$ cat config.mk
export PLATFORM = asap7
export DESIGN_NAME = nonce_collector_flat
export DESIGN_NICKNAME = d
export VERILOG_FILES = /design/src/rtl/nonce_collector_if.sv /design/src/rtl/nonce_collector.sv /design/src/flat_wrapper.sv
export SDC_FILE = /design/constraint.sdc
export NUM_CORES = 1
export LEC_CHECK = 0
export BUFFER_PORTS_ARGS = -buffer_cell BUFx2_ASAP7_75t_R
export CORE_MARGIN = 0.5
export CORE_UTILIZATION = 50
export CORNER = TC
export CTS_BUF_LIST = BUFx8_ASAP7_75t_R
export DETAILED_ROUTE_END_ITERATION = 16
export GPL_TIMING_DRIVEN = 0
export PLACE_DENSITY_LB_ADDON = 0.1
export REMOVE_ABC_BUFFERS = 1
export SLEW_MARGIN = 20
export SYNTH_ARGS = -nofsm -noshare
export SYNTH_HDL_FRONTEND = slang
export SYNTH_SLANG_ARGS = --single-unit
$ cat constraint.sdc
# times in ps, capacitances in fF
create_clock -name clk -period 630 [get_ports clk]
set_input_delay 31.5 -clock clk [delete_from_list [all_inputs] [get_ports clk]]
set_output_delay 31.5 -clock clk [all_outputs]
set_load 3 [all_outputs]
$ cat src/rtl/nonce_collector_if.sv
// Bundles the serial nonce source side and the parallel nonce sink side of nonce_collector.
// ovf_count exists only when COLLECTOR_OVF_CNT_EN is defined.
interface nonce_collector_if;
  logic        newnonce;
  logic        nonce_i;
  logic        overflow_i;
  logic        read;
  logic [31:0] nonce_o;
  logic        nonce_valid;
  logic        nonce_ready;
`ifdef COLLECTOR_OVF_CNT_EN
  logic [15:0] ovf_count;

  modport master (
    output newnonce, nonce_i, overflow_i, nonce_ready,
    input  read, nonce_o, nonce_valid, ovf_count
  );
  modport slave (
    input  newnonce, nonce_i, overflow_i, nonce_ready,
    output read, nonce_o, nonce_valid, ovf_count
  );
`else
  modport master (
    output newnonce, nonce_i, overflow_i, nonce_ready,
    input  read, nonce_o, nonce_valid
  );
  modport slave (
    input  newnonce, nonce_i, overflow_i, nonce_ready,
    output read, nonce_o, nonce_valid
  );
`endif
endinterface

$ cat src/rtl/nonce_collector.sv
// Collects 32-bit nonces from a serial source (LSB first) into a valid/ready output register.
// Optional saturating overflow counter enabled by COLLECTOR_OVF_CNT_EN.
module nonce_collector (
  input logic              clk,
  input logic              rst,
  nonce_collector_if.slave bus
);

  typedef enum logic {IDLE, SHIFT} state_t;

  state_t      state, state_nxt;
  logic [4:0]  bit_cnt;
  logic [31:0] shreg;
  logic [31:0] nonce_q;
  logic        valid_q;
  logic        read_block;  // suppresses read for one IDLE cycle after reset or a SHIFT exit
  logic        start;
  logic        last;

  // NOTE: every combinational output gets a default first so no path can infer a latch.
  always_comb begin
    state_nxt = state;
    start     = 1'b0;
    last      = 1'b0;
    case (state)
      IDLE: begin
        if (!read_block && bus.newnonce && (!valid_q || bus.nonce_ready)) begin
          start     = 1'b1;
          state_nxt = SHIFT;
        end
      end
      SHIFT: begin
        if (bit_cnt == 5'd31) begin
          last      = 1'b1;
          state_nxt = IDLE;
        end
      end
      default: state_nxt = IDLE;
    endcase
  end

  // NOTE: sequential state uses non-blocking assignments so every flop samples pre-edge values.
  always_ff @(posedge clk or posedge rst) begin
    if (rst) begin
      state      <= IDLE;
      bit_cnt    <= 5'd0;
      shreg      <= 32'd0;
      read_block <= 1'b1;
    end else begin
      state      <= state_nxt;
      read_block <= last;
      // Bit 0 arrives in the read cycle, so sampling starts there; the counter wraps 31->0 at exit.
      if (start || state == SHIFT) begin
        shreg[bit_cnt] <= bus.nonce_i;
        bit_cnt        <= bit_cnt + 5'd1;
      end
    end
  end

  // Output register: a finished word always lands; otherwise a handshake drops valid.
  always_ff @(posedge clk or posedge rst) begin
    if (rst) begin
      nonce_q <= 32'd0;
      valid_q <= 1'b0;
    end else if (last) begin
      nonce_q <= {bus.nonce_i, shreg[30:0]};
      valid_q <= 1'b1;
    end else if (valid_q && bus.nonce_ready) begin
      valid_q <= 1'b0;
    end
  end

  assign bus.read        = start;
  assign bus.nonce_o     = nonce_q;
  assign bus.nonce_valid = valid_q;

`ifdef COLLECTOR_OVF_CNT_EN
  logic [15:0] ovf_q;

  always_ff @(posedge clk or posedge rst) begin
    if (rst) begin
      ovf_q <= 16'd0;
    end else if (bus.overflow_i && ovf_q != 16'hFFFF) begin
      ovf_q <= ovf_q + 16'd1;
    end
  end

  assign bus.ovf_count = ovf_q;
`else
  logic ovf_unused;
  assign ovf_unused = bus.overflow_i;
`endif

endmodule

$ cat src/flat_wrapper.sv
// flat-port wrapper written by rule: the top's interface ports become plain ports
module nonce_collector_flat 
  (clk, rst, bus_newnonce, bus_nonce_i, bus_overflow_i, bus_nonce_ready, bus_read, bus_nonce_o, bus_nonce_valid);
  nonce_collector_if bus_i ();
  input logic clk;
  input logic rst;
  input wire logic [$bits(bus_i.newnonce)-1:0] bus_newnonce;
  input wire logic [$bits(bus_i.nonce_i)-1:0] bus_nonce_i;
  input wire logic [$bits(bus_i.overflow_i)-1:0] bus_overflow_i;
  input wire logic [$bits(bus_i.nonce_ready)-1:0] bus_nonce_ready;
  output wire logic [$bits(bus_i.read)-1:0] bus_read;
  output wire logic [$bits(bus_i.nonce_o)-1:0] bus_nonce_o;
  output wire logic [$bits(bus_i.nonce_valid)-1:0] bus_nonce_valid;
  assign bus_i.newnonce = bus_newnonce;
  assign bus_i.nonce_i = bus_nonce_i;
  assign bus_i.overflow_i = bus_overflow_i;
  assign bus_i.nonce_ready = bus_nonce_ready;
  assign bus_read = bus_i.read;
  assign bus_nonce_o = bus_i.nonce_o;
  assign bus_nonce_valid = bus_i.nonce_valid;
  nonce_collector u_core (.clk(clk), .rst(rst), .bus(bus_i));
endmodule
==> results of run 1 <==
## layout by cell type (no fill, tap or decap), drive strengths merged, types with 6 or more instances in the layout
| master | instances |
|---|---|
| AND2 | 11 |
| AND3 | 7 |
| AND4 | 17 |
| AND5 | 6 |
| AOI21 | 28 |
| BUF | 51 |
| DFFASRHQN | 71 |
| INV | 50 |
| NAND2 | 45 |
| OA21 | 35 |
| OR3 | 6 |
| OR4 | 20 |
| TIEHI | 71 |
## routing by layer
metal	vias up	GRT usage, %
M7	-	0
M6	0	0
M5	0	3.10
M4	32	3.09
M3	193	16.9
M2	1848	21.6
M1	1235	-
## cell families (layout without fill, tap and decap cells)
kind of cell / after synthesis / count (layout) / share of synthesized area, %
AOI/OAI and AO/OA: 70 / 70 / 14.9
and+or+nand+nor: 118 / 118 / 21.8
buffers and inverters: 68 / 101 / 9.33
DFF: 71 / 71 / 52.7
xor gates and xnor gates: 4 / 4 / 1.26
other: 1 / 71 / 0.0856
## sequential cells by signal (all words and copies together), names as in the netlist
name	cells
u_core.bus.nonce_o	32
u_core.bus.nonce_valid	1
u_core.read_block	1
u_core.shreg	31
u_core.state	1
u_core.bit_cnt	5
## layout make-up
| class | instances | share of cell area [%] |
|---|---|---|
| clock buffers | 9 | 2.67 |
| clock inverters | 5 | 0.420 |
| inverters | 45 | 3.44 |
| multi-input cells | 192 | 32.8 |
| flip-flops and latches | 71 | 45.7 |
| well taps | 74 | 3.66 |
| tie cells | 71 | 5.27 |
| repair buffers | 42 | 6.04 |
## worst max-delay path by stage
stage / startpoint / to / slack [ps]
5_1_grt: u_core.bit_cnt[0] / u_core.bus.nonce_o[15] / 232
3_5_place_dp: u_core.bit_cnt[0] / u_core.bus.nonce_o[11] / 254
2_1_floorplan: u_core.bit_cnt[0] / u_core.bus.nonce_o[0] / 258
3_3_place_gp: u_core.bit_cnt[0] / u_core.bus.nonce_o[11] / 212
4_1_cts: u_core.bit_cnt[0] / u_core.bus.nonce_o[11] / 255
6_report: u_core.bit_cnt[0] / u_core.bus.nonce_o[1] / 238
## critical path, stage by stage, from the launching register on
cell and delay [ps]:
DFFASRHQNx1 134, OR4x1 78, INVx3 80, OA21x2 48
## power by group through the flow
stage | Combinational (mW) | Sequential [mW] | Clock, mW
2_1_floorplan | 0.216 | 0.284 | 0
3_3_place_gp | 0.270 | 0.290 | 0
3_5_place_dp | 0.273 | 0.290 | 0
4_1_cts | 0.275 | 0.287 | 0.0962
5_1_grt | 0.288 | 0.292 | 0.100
6_report | 0.274 | 0.287 | 0.0948
## stage by stage
step	total power [mW]	hold slack, ps	worst slack [ps]	std cells
6_report	0.655	4.12	238	509
5_1_grt	0.679	2.37	232	509
4_1_cts	0.658	2.93	255	509
3_5_place_dp	0.563	46.3	254	493
3_3_place_gp	0.560	45.9	212	491
2_1_floorplan	0.500	28.3	258	379
## timing repair
action	in CTS	in global routing
endpoints found under the hold margin	3	0
gates resized for setup	0	0
hold buffers	2	0
setup buffers	0	0
==> out/qor.csv, run 1 <==
stage,metric,value,unit
timing,finalHoldViolations,0,
global_routing,grt_first_pass_wirelength,1390,um
routing,vias_per_cell,6.50,
routing,wl_m3,400,um
logic_synthesis,synthArstFlopShare,100,%
cts,cts_made_buffers,9,
logic_synthesis,synthTopCellsByCount,"DFFASRHQNx1 (71), NAND2x1 (45), INVx1 (44)",
finish,diodes,0,
finish,synthToLayoutAreaGrowth,15.4,%
min_path,min_path_cells,3,
setup_path,worst_ep_arrival_time,427,ps
finish,finish.utilization,58.7,%
timing,rsz0062_at_grt,no,
routing,postRouteAntennaNets,0,
routing,postRouteWirelength,837,um
finish,fin_area,58.9,um^2
cts,cts_tree,done,
power,switchingPower,0.253,mW
floorplan,num_io_pins,40,
timing,skew,2.73,ps
setup_path,worst_r2r_path_depth,3,
floorplan,rows,37,
power,combPwrFrac,41.8,%
logic_synthesis,synth_area_leaders,"DFFASRHQNx1 (53%), NAND2x1 (7.7%), OA21x2 (7.0%)",
power,vdd_drop_max,3.18,mV
timing,fmax,2550,MHz
setup_path,r2r-end,u_core.bus.nonce_o[1],
logic_synthesis,seq_area_frac_synth,52.7,%
global_routing,grt_pass1_vias,2974,
logic_synthesis,synth_top_area_share,52.7,%
min_path,min_to,u_core.bus.nonce_valid,
floorplan,die_h,11.1,um
power,p_seq_share,43.7,%
logic_synthesis,synth_largest_area_cell,DFFASRHQNx1,
floorplan,die-area,123,um^2
cts,cts_num_sinks,71,
power,p_leak,37.9,nW
power,p_sw_share,38.7,%
global_routing,grt_max_degree,66,
logic_synthesis,syn_area_per_cell,0.154,um^2
setup_path,cp.required,665,ps
outcome,status,"complete, no violations",
setup_path,reg2reg_slack,238,ps
logic_synthesis,post-synth-top-count-cell,DFFASRHQNx1,
routing,m2Wirelength,342,um
logic_synthesis,synth_warnings,1,
min_path,worstHoldStart,bus_nonce_ready,
timing,finalSetupTns,0,ps
logic_synthesis,ys.flop_type,DFFASRHQNx1,
timing,slew_headroom,34.3,%
floorplan,die_w,11.1,um
routing,maxUsedRoutingLayer,M5,
flow_run,drv_cap,0,
routing,routed-via-count,3308,
place,finalWeightedCongestion,0.547,
timing,finalSetupViolations,0,
setup_path,start_kind,flip-flop,
routing,drc,0,
timing,finalCritPeriodShare,62.3,%
routing,wl_m4,70,um
setup_path,end_kind,flip-flop,
finish,multiInputGateArea,19.4,um^2
global_routing,track_usage,9.01,%
logic_synthesis,postSynthCellCount,332,
setup_path,r2r-start,u_core.bit_cnt[0],
timing,tightest_slew,210,ps
routing,drt_iter0_markers,93,
setup_path,crit_type,flip-flop to flip-flop,
power,clkPwrFrac,14.5,%
power,powerDensity,11100,mW/mm^2
timing,final-max-slew-violation-count,0,
cts,clk-insertion-delay-late,54,ps
place,dp_hpwl,541,um
place,placed_cell_area,57.0,um^2
cts,root_buffer,BUFx8,
logic_synthesis,synth_seq_cells,71,
floorplan,start_util,50.9,%
cts,htreeDepth,3,
cts,clk_pin_slew,14,ps
min_path,min_path_type,input port to flip-flop,
routing,drt_pass1_iterations,2,
cts,clockBufferDepth,2,
finish,drive_gt1_share,25.5,%
setup_path,critPathMaxFanout,65,
floorplan,core,100,um^2
place,io_buffers,38,
finish,layout.area.seq,26.9,um^2
finish,fillers,590,
finish,fin_nets,438,
logic_synthesis,netlist_area,51.1,um^2
global_routing,grt_overflow,0,
power,p_int,0.402,mW
timing,post-route-min-period,392,ps
logic_synthesis,synthDistinctLibCells,24,
routing,wl_per_cell,1.64,um
Power figures use the tool's default switching activity.
==> inputs of run 2 (changes only) <==
clock period = 340 ps   (was 630 ps; I/O delays follow)
==> run 2 against run 1 <==
Effect of this change:
- largest cell class unchanged
- utilization is 0.32 points higher
- critical endpoint is now u_core.bus.nonce_o[11]
- count of clock-buffer cells in the layout stayed put
- register-to-register slack worse by 230 ps
- setup slack worse by 230 ps
- global-route usage is 0.088 points higher
- clock power is 85% higher
- wire length is 0.36% higher
- clock skew hardly changed
- first-iteration DRC count is 22% lower
- final area is 0.54% higher
- sequential cell count stayed put
==> out/qor.csv, run 2 (synthesis results as in run 1) <==
stage,metric,value,unit,change
outcome,status,"complete, no violations",,unchanged
finish,largest_reg_flops,32,,unchanged
floorplan,core,100,um^2,unchanged
routing,drc,0,,unchanged
timing,slew_headroom,37.7,%,was 34.3%
global_routing,grt_max_degree,66,,unchanged
setup_path,worst_path_max_delay_cell,DFFASRHQNx1,,unchanged
finish,final_cell_mix,"DFFASRHQNx1 (71), TIEHIx1 (71), INVx1 (46), NAND2x1 (45), BUFx2 (42)",,"was DFFASRHQNx1 (71), TIEHIx1 (71), INVx1 (46), NAND2x1 (45), BUFx2 (40)"
floorplan,rows,37,,unchanged
floorplan,die_w,11.1,um,unchanged
power,p_leak,38.4,nW,was 37.9 nW
cts,clockBufferDepth,2,,unchanged
timing,fmax,3030,MHz,was 2550 MHz
finish,fin_nets,441,,was 438
timing,finalSetupTns,0,ps,unchanged
setup_path,worst_ep_arrival_time,365,ps,was 427 ps
setup_path,cp_top_family,simple AND/OR/NAND/NOR gates,,was flip-flops
timing,final-max-slew-violation-count,0,,unchanged
floorplan,die-area,123,um^2,unchanged
power,powerDensity,20600,mW/mm^2,was 11100 mW/mm^2
min_path,min_to,u_core.bus.nonce_valid,,unchanged
setup_path,crit_type,flip-flop to flip-flop,,unchanged
routing,postRouteWirelength,840,um,was 837 um
timing,post-route-min-period,330,ps,was 392 ps
cts,cts_num_sinks,71,,unchanged
setup_path,critPathMaxFanout,65,,unchanged
timing,rsz0062_at_grt,no,,unchanged
routing,drt_iter0_markers,73,,was 93
setup_path,path_depth,4,,was 3
setup_path,cp.required,375,ps,was 665 ps
finish,synthToLayoutAreaGrowth,16.0,%,was 15.4%
cts,root_buffer,BUFx8,,unchanged
cts,cts_tree,done,,unchanged
timing,finalHoldViolations,0,,unchanged
floorplan,start_util,50.9,%,unchanged
place,dp_hpwl,541,um,unchanged
routing,routed-via-count,3250,,was 3308
routing,wl_m3,404,um,was 400 um
floorplan,die_h,11.1,um,unchanged
global_routing,m4_usage,3.09,%,unchanged
place,io_buffers,38,,unchanged
routing,wl_per_cell,1.64,um,about the same
routing,drt_pass1_iterations,4,,was 2
min_path,min_path_type,input port to flip-flop,,unchanged
flow_run,drv_cap,0,,unchanged
timing,holdWs,5.53,ps,was 4.12 ps
finish,diodes,0,,unchanged
global_routing,m3_usage,17.3,%,was 16.9%
setup_path,r2r-end,u_core.bus.nonce_o[11],,was u_core.bus.nonce_o[1]
timing,finalCritPeriodShare,97.0,%,was 62.3%
setup_path,end_kind,flip-flop,,unchanged
floorplan,num_io_pins,40,,unchanged
setup_path,cp_num_buf_inv,1,,unchanged
routing,vias_per_cell,6.35,,was 6.50
global_routing,track_usage,9.09,%,was 9.01%
routing,postRouteAntennaNets,0,,unchanged
setup_path,cpPeakStageDelay,88,ps,was 134 ps
cts,htreeDepth,3,,unchanged
place,pre_cts_slack,-35.6,ps,was 254 ps
cts,cts_made_buffers,9,,unchanged
setup_path,r2r-start,u_core.bit_cnt[1],,was u_core.bit_cnt[0]
setup_path,reg2reg_slack,10,ps,was 238 ps
timing,setup_ws,10.1,ps,was 238 ps
finish,drive_gt1_share,26.0,%,was 25.5%
timing,finalSetupViolations,0,,unchanged
timing,tightest_slew,199,ps,was 210 ps
setup_path,worst_r2r_path_depth,4,,was 3
place,finalWeightedCongestion,0.547,,unchanged
routing,m2Wirelength,338,um,was 342 um
timing,skew,2.77,ps,was 2.73 ps
cts,clk-insertion-delay-late,53,ps,was 54 ps
finish,finalNonFillerCells,512,,was 509
power,vdd_drop_max,5.86,mV,was 3.18 mV
min_path,min_path_cells,4,,was 3
routing,wl_m4,74,um,was 70 um
global_routing,grt_overflow,0,,unchanged
min_path,worstHoldStart,bus_nonce_ready,,unchanged
global_routing,grt_first_pass_wirelength,1400,um,was 1390 um
setup_path,start_kind,flip-flop,,unchanged
global_routing,top_usage_layer,M2,,unchanged
setup_path,path_cells,"OR2x6, OR4x1, INVx5, OA21x2",,"was OR4x1, INVx3, OA21x2"
finish,finish.utilization,59.1,%,was 58.7%
global_routing,grt_pass1_vias,2996,,was 2974
global_routing,m2_usage,21.6,%,about the same
place,placedCellCount,493,,unchanged
cts,clk_pin_slew,14,ps,about the same
[run 2: cell count changes in the layout (fill, tap and decap cells not counted), sizes merged]
cell	before	now
BUF	51	54
[run 2: through the flow]
| step | total power [mW] | cell area, um^2 |
|---|---|---|
| floorplan | 0.926 | 51.4 |
| global placement | 1.04 | 56.3 |
| detailed placement | 1.04 | 57.0 |
| CTS | 1.22 | 59.2 |
| global route | 1.26 | 59.3 |
| finish | 1.22 | 59.3 |
[run 2: worst max path at each step]
stage                            from                      to  slack (ps)
floorplan           u_core.bit_cnt[0]   u_core.bus.nonce_o[0]         -32
global placement    u_core.bit_cnt[0]  u_core.bus.nonce_o[11]         -78
detailed placement  u_core.bit_cnt[0]  u_core.bus.nonce_o[11]         -36
CTS                 u_core.bit_cnt[1]  u_core.bus.nonce_o[11]           6
global route        u_core.bit_cnt[1]  u_core.bus.nonce_o[13]           1
finish              u_core.bit_cnt[1]  u_core.bus.nonce_o[11]          10
[run 2: power breakdown]
part           switching, mW  internal, mW  leakage (nW)
Clock                 0.0820        0.0925          2.33
Combinational          0.296         0.223          22.7
Sequential            0.0922         0.433          13.4
Total                  0.471         0.748          38.4
[run 2: tightest hold or removal path, cell delays in order]
cell	delay (ps)
BUFx2	13
BUFx2	17
BUFx2	17
OAI21x1	8
[run 2: cell type report]
cell class / instances / area (um^2)
Fill cell: 591 / 41.1
Sequential cell: 71 / 26.9
Multi-Input combinational cell: 192 / 19.4
Timing Repair Buffer: 45 / 3.85
Tie cell: 71 / 3.11
Tap cell: 74 / 2.16
Inverter: 45 / 2.06
Clock buffer: 9 / 1.57
Clock inverter: 5 / 0.248
[run 2: metal layers]
metal | vias up | share of wire [%]
M6 | 0 | 0
M3 | 182 | 48
M2 | 1798 | 40
M1 | 1241 | -
M5 | 0 | 2.6
M7 | - | 0
M4 | 29 | 8.8
[run 2: timing repair]
action / in CTS / in global routing
resized for setup: 1 / 1
endpoints found under the hold margin: 36 / 1
endpoints found under the setup margin: 33 / 24
setup buffers: 1 / 0
hold buffers: 3 / 1
==> inputs of run 3 (changes only) <==
CORE_MARGIN = default   (was 0.5)
CTS_CLUSTER_DIAMETER = 8   (was default)
==> run 3 against run 2 <==
Effect of this change:
- power rose by 2.9%
- register-to-register slack got worse by 2 ps
- die area rose by 19%
- clock skew fell by 0.14 ps
- cell count fell by 0.20%
- sequential cell count did not move
- wire length rose by 1.5%
- global-route usage fell by 1.7 points
- combinational power barely moved
- critical path type unchanged
- critical endpoint is now u_core.bus.nonce_o[16]
==> out/qor.csv, run 3 (synthesis results as in run 1) <==
stage,metric,value,unit,change
setup_path,worst_path_max_delay_cell,DFFASRHQNx1,,unchanged
setup_path,critPathMaxFanout,65,,unchanged
setup_path,crit_type,flip-flop to flip-flop,,unchanged
routing,wl_m3,416,um,was 404 um
routing,postRouteAntennaNets,0,,unchanged
cts,clk-insertion-delay-late,52,ps,was 53 ps
routing,drt_pass1_iterations,4,,unchanged
floorplan,die_h,12.1,um,was 11.1 um
routing,routed-via-count,3277,,was 3250
setup_path,start_kind,flip-flop,,unchanged
place,io_buffers,38,,unchanged
floorplan,die-area,147,um^2,was 123 um^2
finish,finish.utilization,59.5,%,was 59.1%
setup_path,cpPeakStageDelay,88,ps,about the same
outcome,status,"complete, no violations",,unchanged
cts,root_buffer,BUFx8,,unchanged
finish,diodes,0,,unchanged
cts,cts_made_buffers,9,,unchanged
routing,vias_per_cell,6.41,,was 6.35
place,dp_hpwl,568,um,was 541 um
timing,slew_headroom,35.9,%,was 37.7%
floorplan,num_io_pins,40,,unchanged
finish,layout.area.seq,26.9,um^2,unchanged
routing,postRouteWirelength,853,um,was 840 um
finish,fillers,547,,was 591
routing,drt_iter0_markers,123,,was 73
floorplan,rows,37,,unchanged
finish,drive_gt1_share,26.3,%,was 26.0%
global_routing,grt_overflow,0,,unchanged
routing,m2Wirelength,335,um,was 338 um
timing,post-route-min-period,331,ps,was 330 ps
finish,multiInputGateArea,19.4,um^2,unchanged
finish,synthToLayoutAreaGrowth,16.8,%,was 16.0%
power,p_leak,39.1,nW,was 38.4 nW
timing,finalSetupTns,0,ps,unchanged
timing,fmax,3020,MHz,was 3030 MHz
finish,fin_nets,440,,was 441
cts,clockBufferDepth,2,,unchanged
global_routing,track_usage,7.39,%,was 9.09%
setup_path,end_kind,flip-flop,,unchanged
timing,finalHoldViolations,0,,unchanged
power,vdd_drop_max,6.41,mV,was 5.86 mV
min_path,min_path_type,input port to async pin,,was input port to flip-flop
cts,cts_num_sinks,71,,unchanged
place,pre_cts_slack,-32.6,ps,was -35.6 ps
setup_path,cp_top_family,simple AND/OR/NAND/NOR gates,,unchanged
global_routing,grt_first_pass_wirelength,1420,um,was 1400 um
setup_path,cp_num_buf_inv,1,,unchanged
timing,finalSetupViolations,0,,unchanged
place,finalWeightedCongestion,0.549,,was 0.547
timing,finalCritPeriodShare,97.5,%,was 97.0%
routing,drc,0,,unchanged
setup_path,cp.required,374,ps,was 375 ps
setup_path,worst_ep_arrival_time,365,ps,about the same
timing,tightest_slew,205,ps,was 199 ps
setup_path,path_depth,4,,unchanged
routing,wl_per_cell,1.67,um,was 1.64 um
timing,skew,2.64,ps,was 2.77 ps
setup_path,path_cells,"OR2x6, OR4x1, INVx6, OA21x2",,"was OR2x6, OR4x1, INVx5, OA21x2"
timing,rsz0062_at_grt,no,,unchanged
cts,cts_tree,done,,unchanged
setup_path,worst_r2r_path_depth,4,,unchanged
floorplan,start_util,50.9,%,unchanged
timing,setup_ws,8.57,ps,was 10.1 ps
finish,largest_reg_flops,32,,unchanged
global_routing,grt_pass1_vias,3033,,was 2996
finish,final_cell_mix,"DFFASRHQNx1 (71), TIEHIx1 (71), NAND2x1 (45), INVx1 (44), BUFx2 (41)",,"was DFFASRHQNx1 (71), TIEHIx1 (71), INVx1 (46), NAND2x1 (45), BUFx2 (42)"
flow_run,drv_cap,0,,unchanged
cts,htreeDepth,3,,unchanged
routing,wl_m4,70,um,was 74 um
power,powerDensity,21000,mW/mm^2,was 20600 mW/mm^2
floorplan,die_w,12.1,um,was 11.1 um
cts,clk_pin_slew,14,ps,about the same
floorplan,core,100,um^2,unchanged
timing,final-max-slew-violation-count,0,,unchanged
global_routing,grt_max_degree,66,,unchanged
-- run 3: worst paths after layout --
kind / to / slack (ps) / from
max: u_core.bus.nonce_o[16] / 9 / u_core.bit_cnt[1]
min: u_core.bus.nonce_o[29] / 0.2 / rst
max reg2reg: u_core.bus.nonce_o[16] / 9 / u_core.bit_cnt[1]
min reg2reg: u_core.shreg[9] / 60 / u_core.shreg[9]
max in group asynchronous: u_core.read_block / 269 / rst
min in group clk: u_core.bus.nonce_valid / 9 / bus_nonce_ready
-- run 3: final cells by class --
| type | count | area share (%) |
|---|---|---|
| flip-flops and latches | 71 | 45.1 |
| inverters | 45 | 3.47 |
| multi-input cells | 192 | 32.4 |
| well taps | 74 | 3.62 |
| clock inverters | 1 | 0.0733 |
| repair buffers | 44 | 6.28 |
| tie cells | 71 | 5.20 |
| clock buffers | 13 | 3.81 |
-- run 3: metal layers --
layer | track usage (%) | share of wire [%] | up-vias
M6 | 0 | 0 | 0
M5 | 3.19 | 3.5 | 0
M1 | - | - | 1239
M4 | 2.11 | 8.2 | 32
M3 | 14.0 | 49 | 173
M7 | 0 | 0 | -
M2 | 17.4 | 39 | 1833
-- run 3: repair_timing --
| item | 4_1_cts | 5_1_grt |
|---|---|---|
| hold buffers | 3 | 0 |
| gates resized for setup | 1 | 2 |
| setup buffers | 1 | 0 |
| cloned | 0 | 0 |
| endpoints found under the hold margin | 36 | 0 |
| setup endpoints to repair | 32 | 19 |
-- run 3: metrics by stage --
stage                     cells  area (um^2)  total power, mW  hold slack (ps)
after floorplan             379         51.4            0.926             13.8
after detailed placement    493         57.0             1.04             33.2
final                       511         59.7             1.25            0.222
after global routing        511         59.7             1.30            0.348
after CTS                   511         59.6             1.26             1.46
after global placement      491         56.3             1.04             33.8
-- run 3: power breakdown --
part           total, mW  leakage [nW]  internal (mW)  switching, mW
Clock              0.211          3.13          0.129         0.0820
Combinational      0.518          22.6          0.221          0.297
Sequential         0.525          13.4          0.433         0.0914
-- run 3: worst min-delay path: stages --
cell and delay, ps:
BUFx2 15, BUFx2 19, INVx3 8, BUFx16f 22
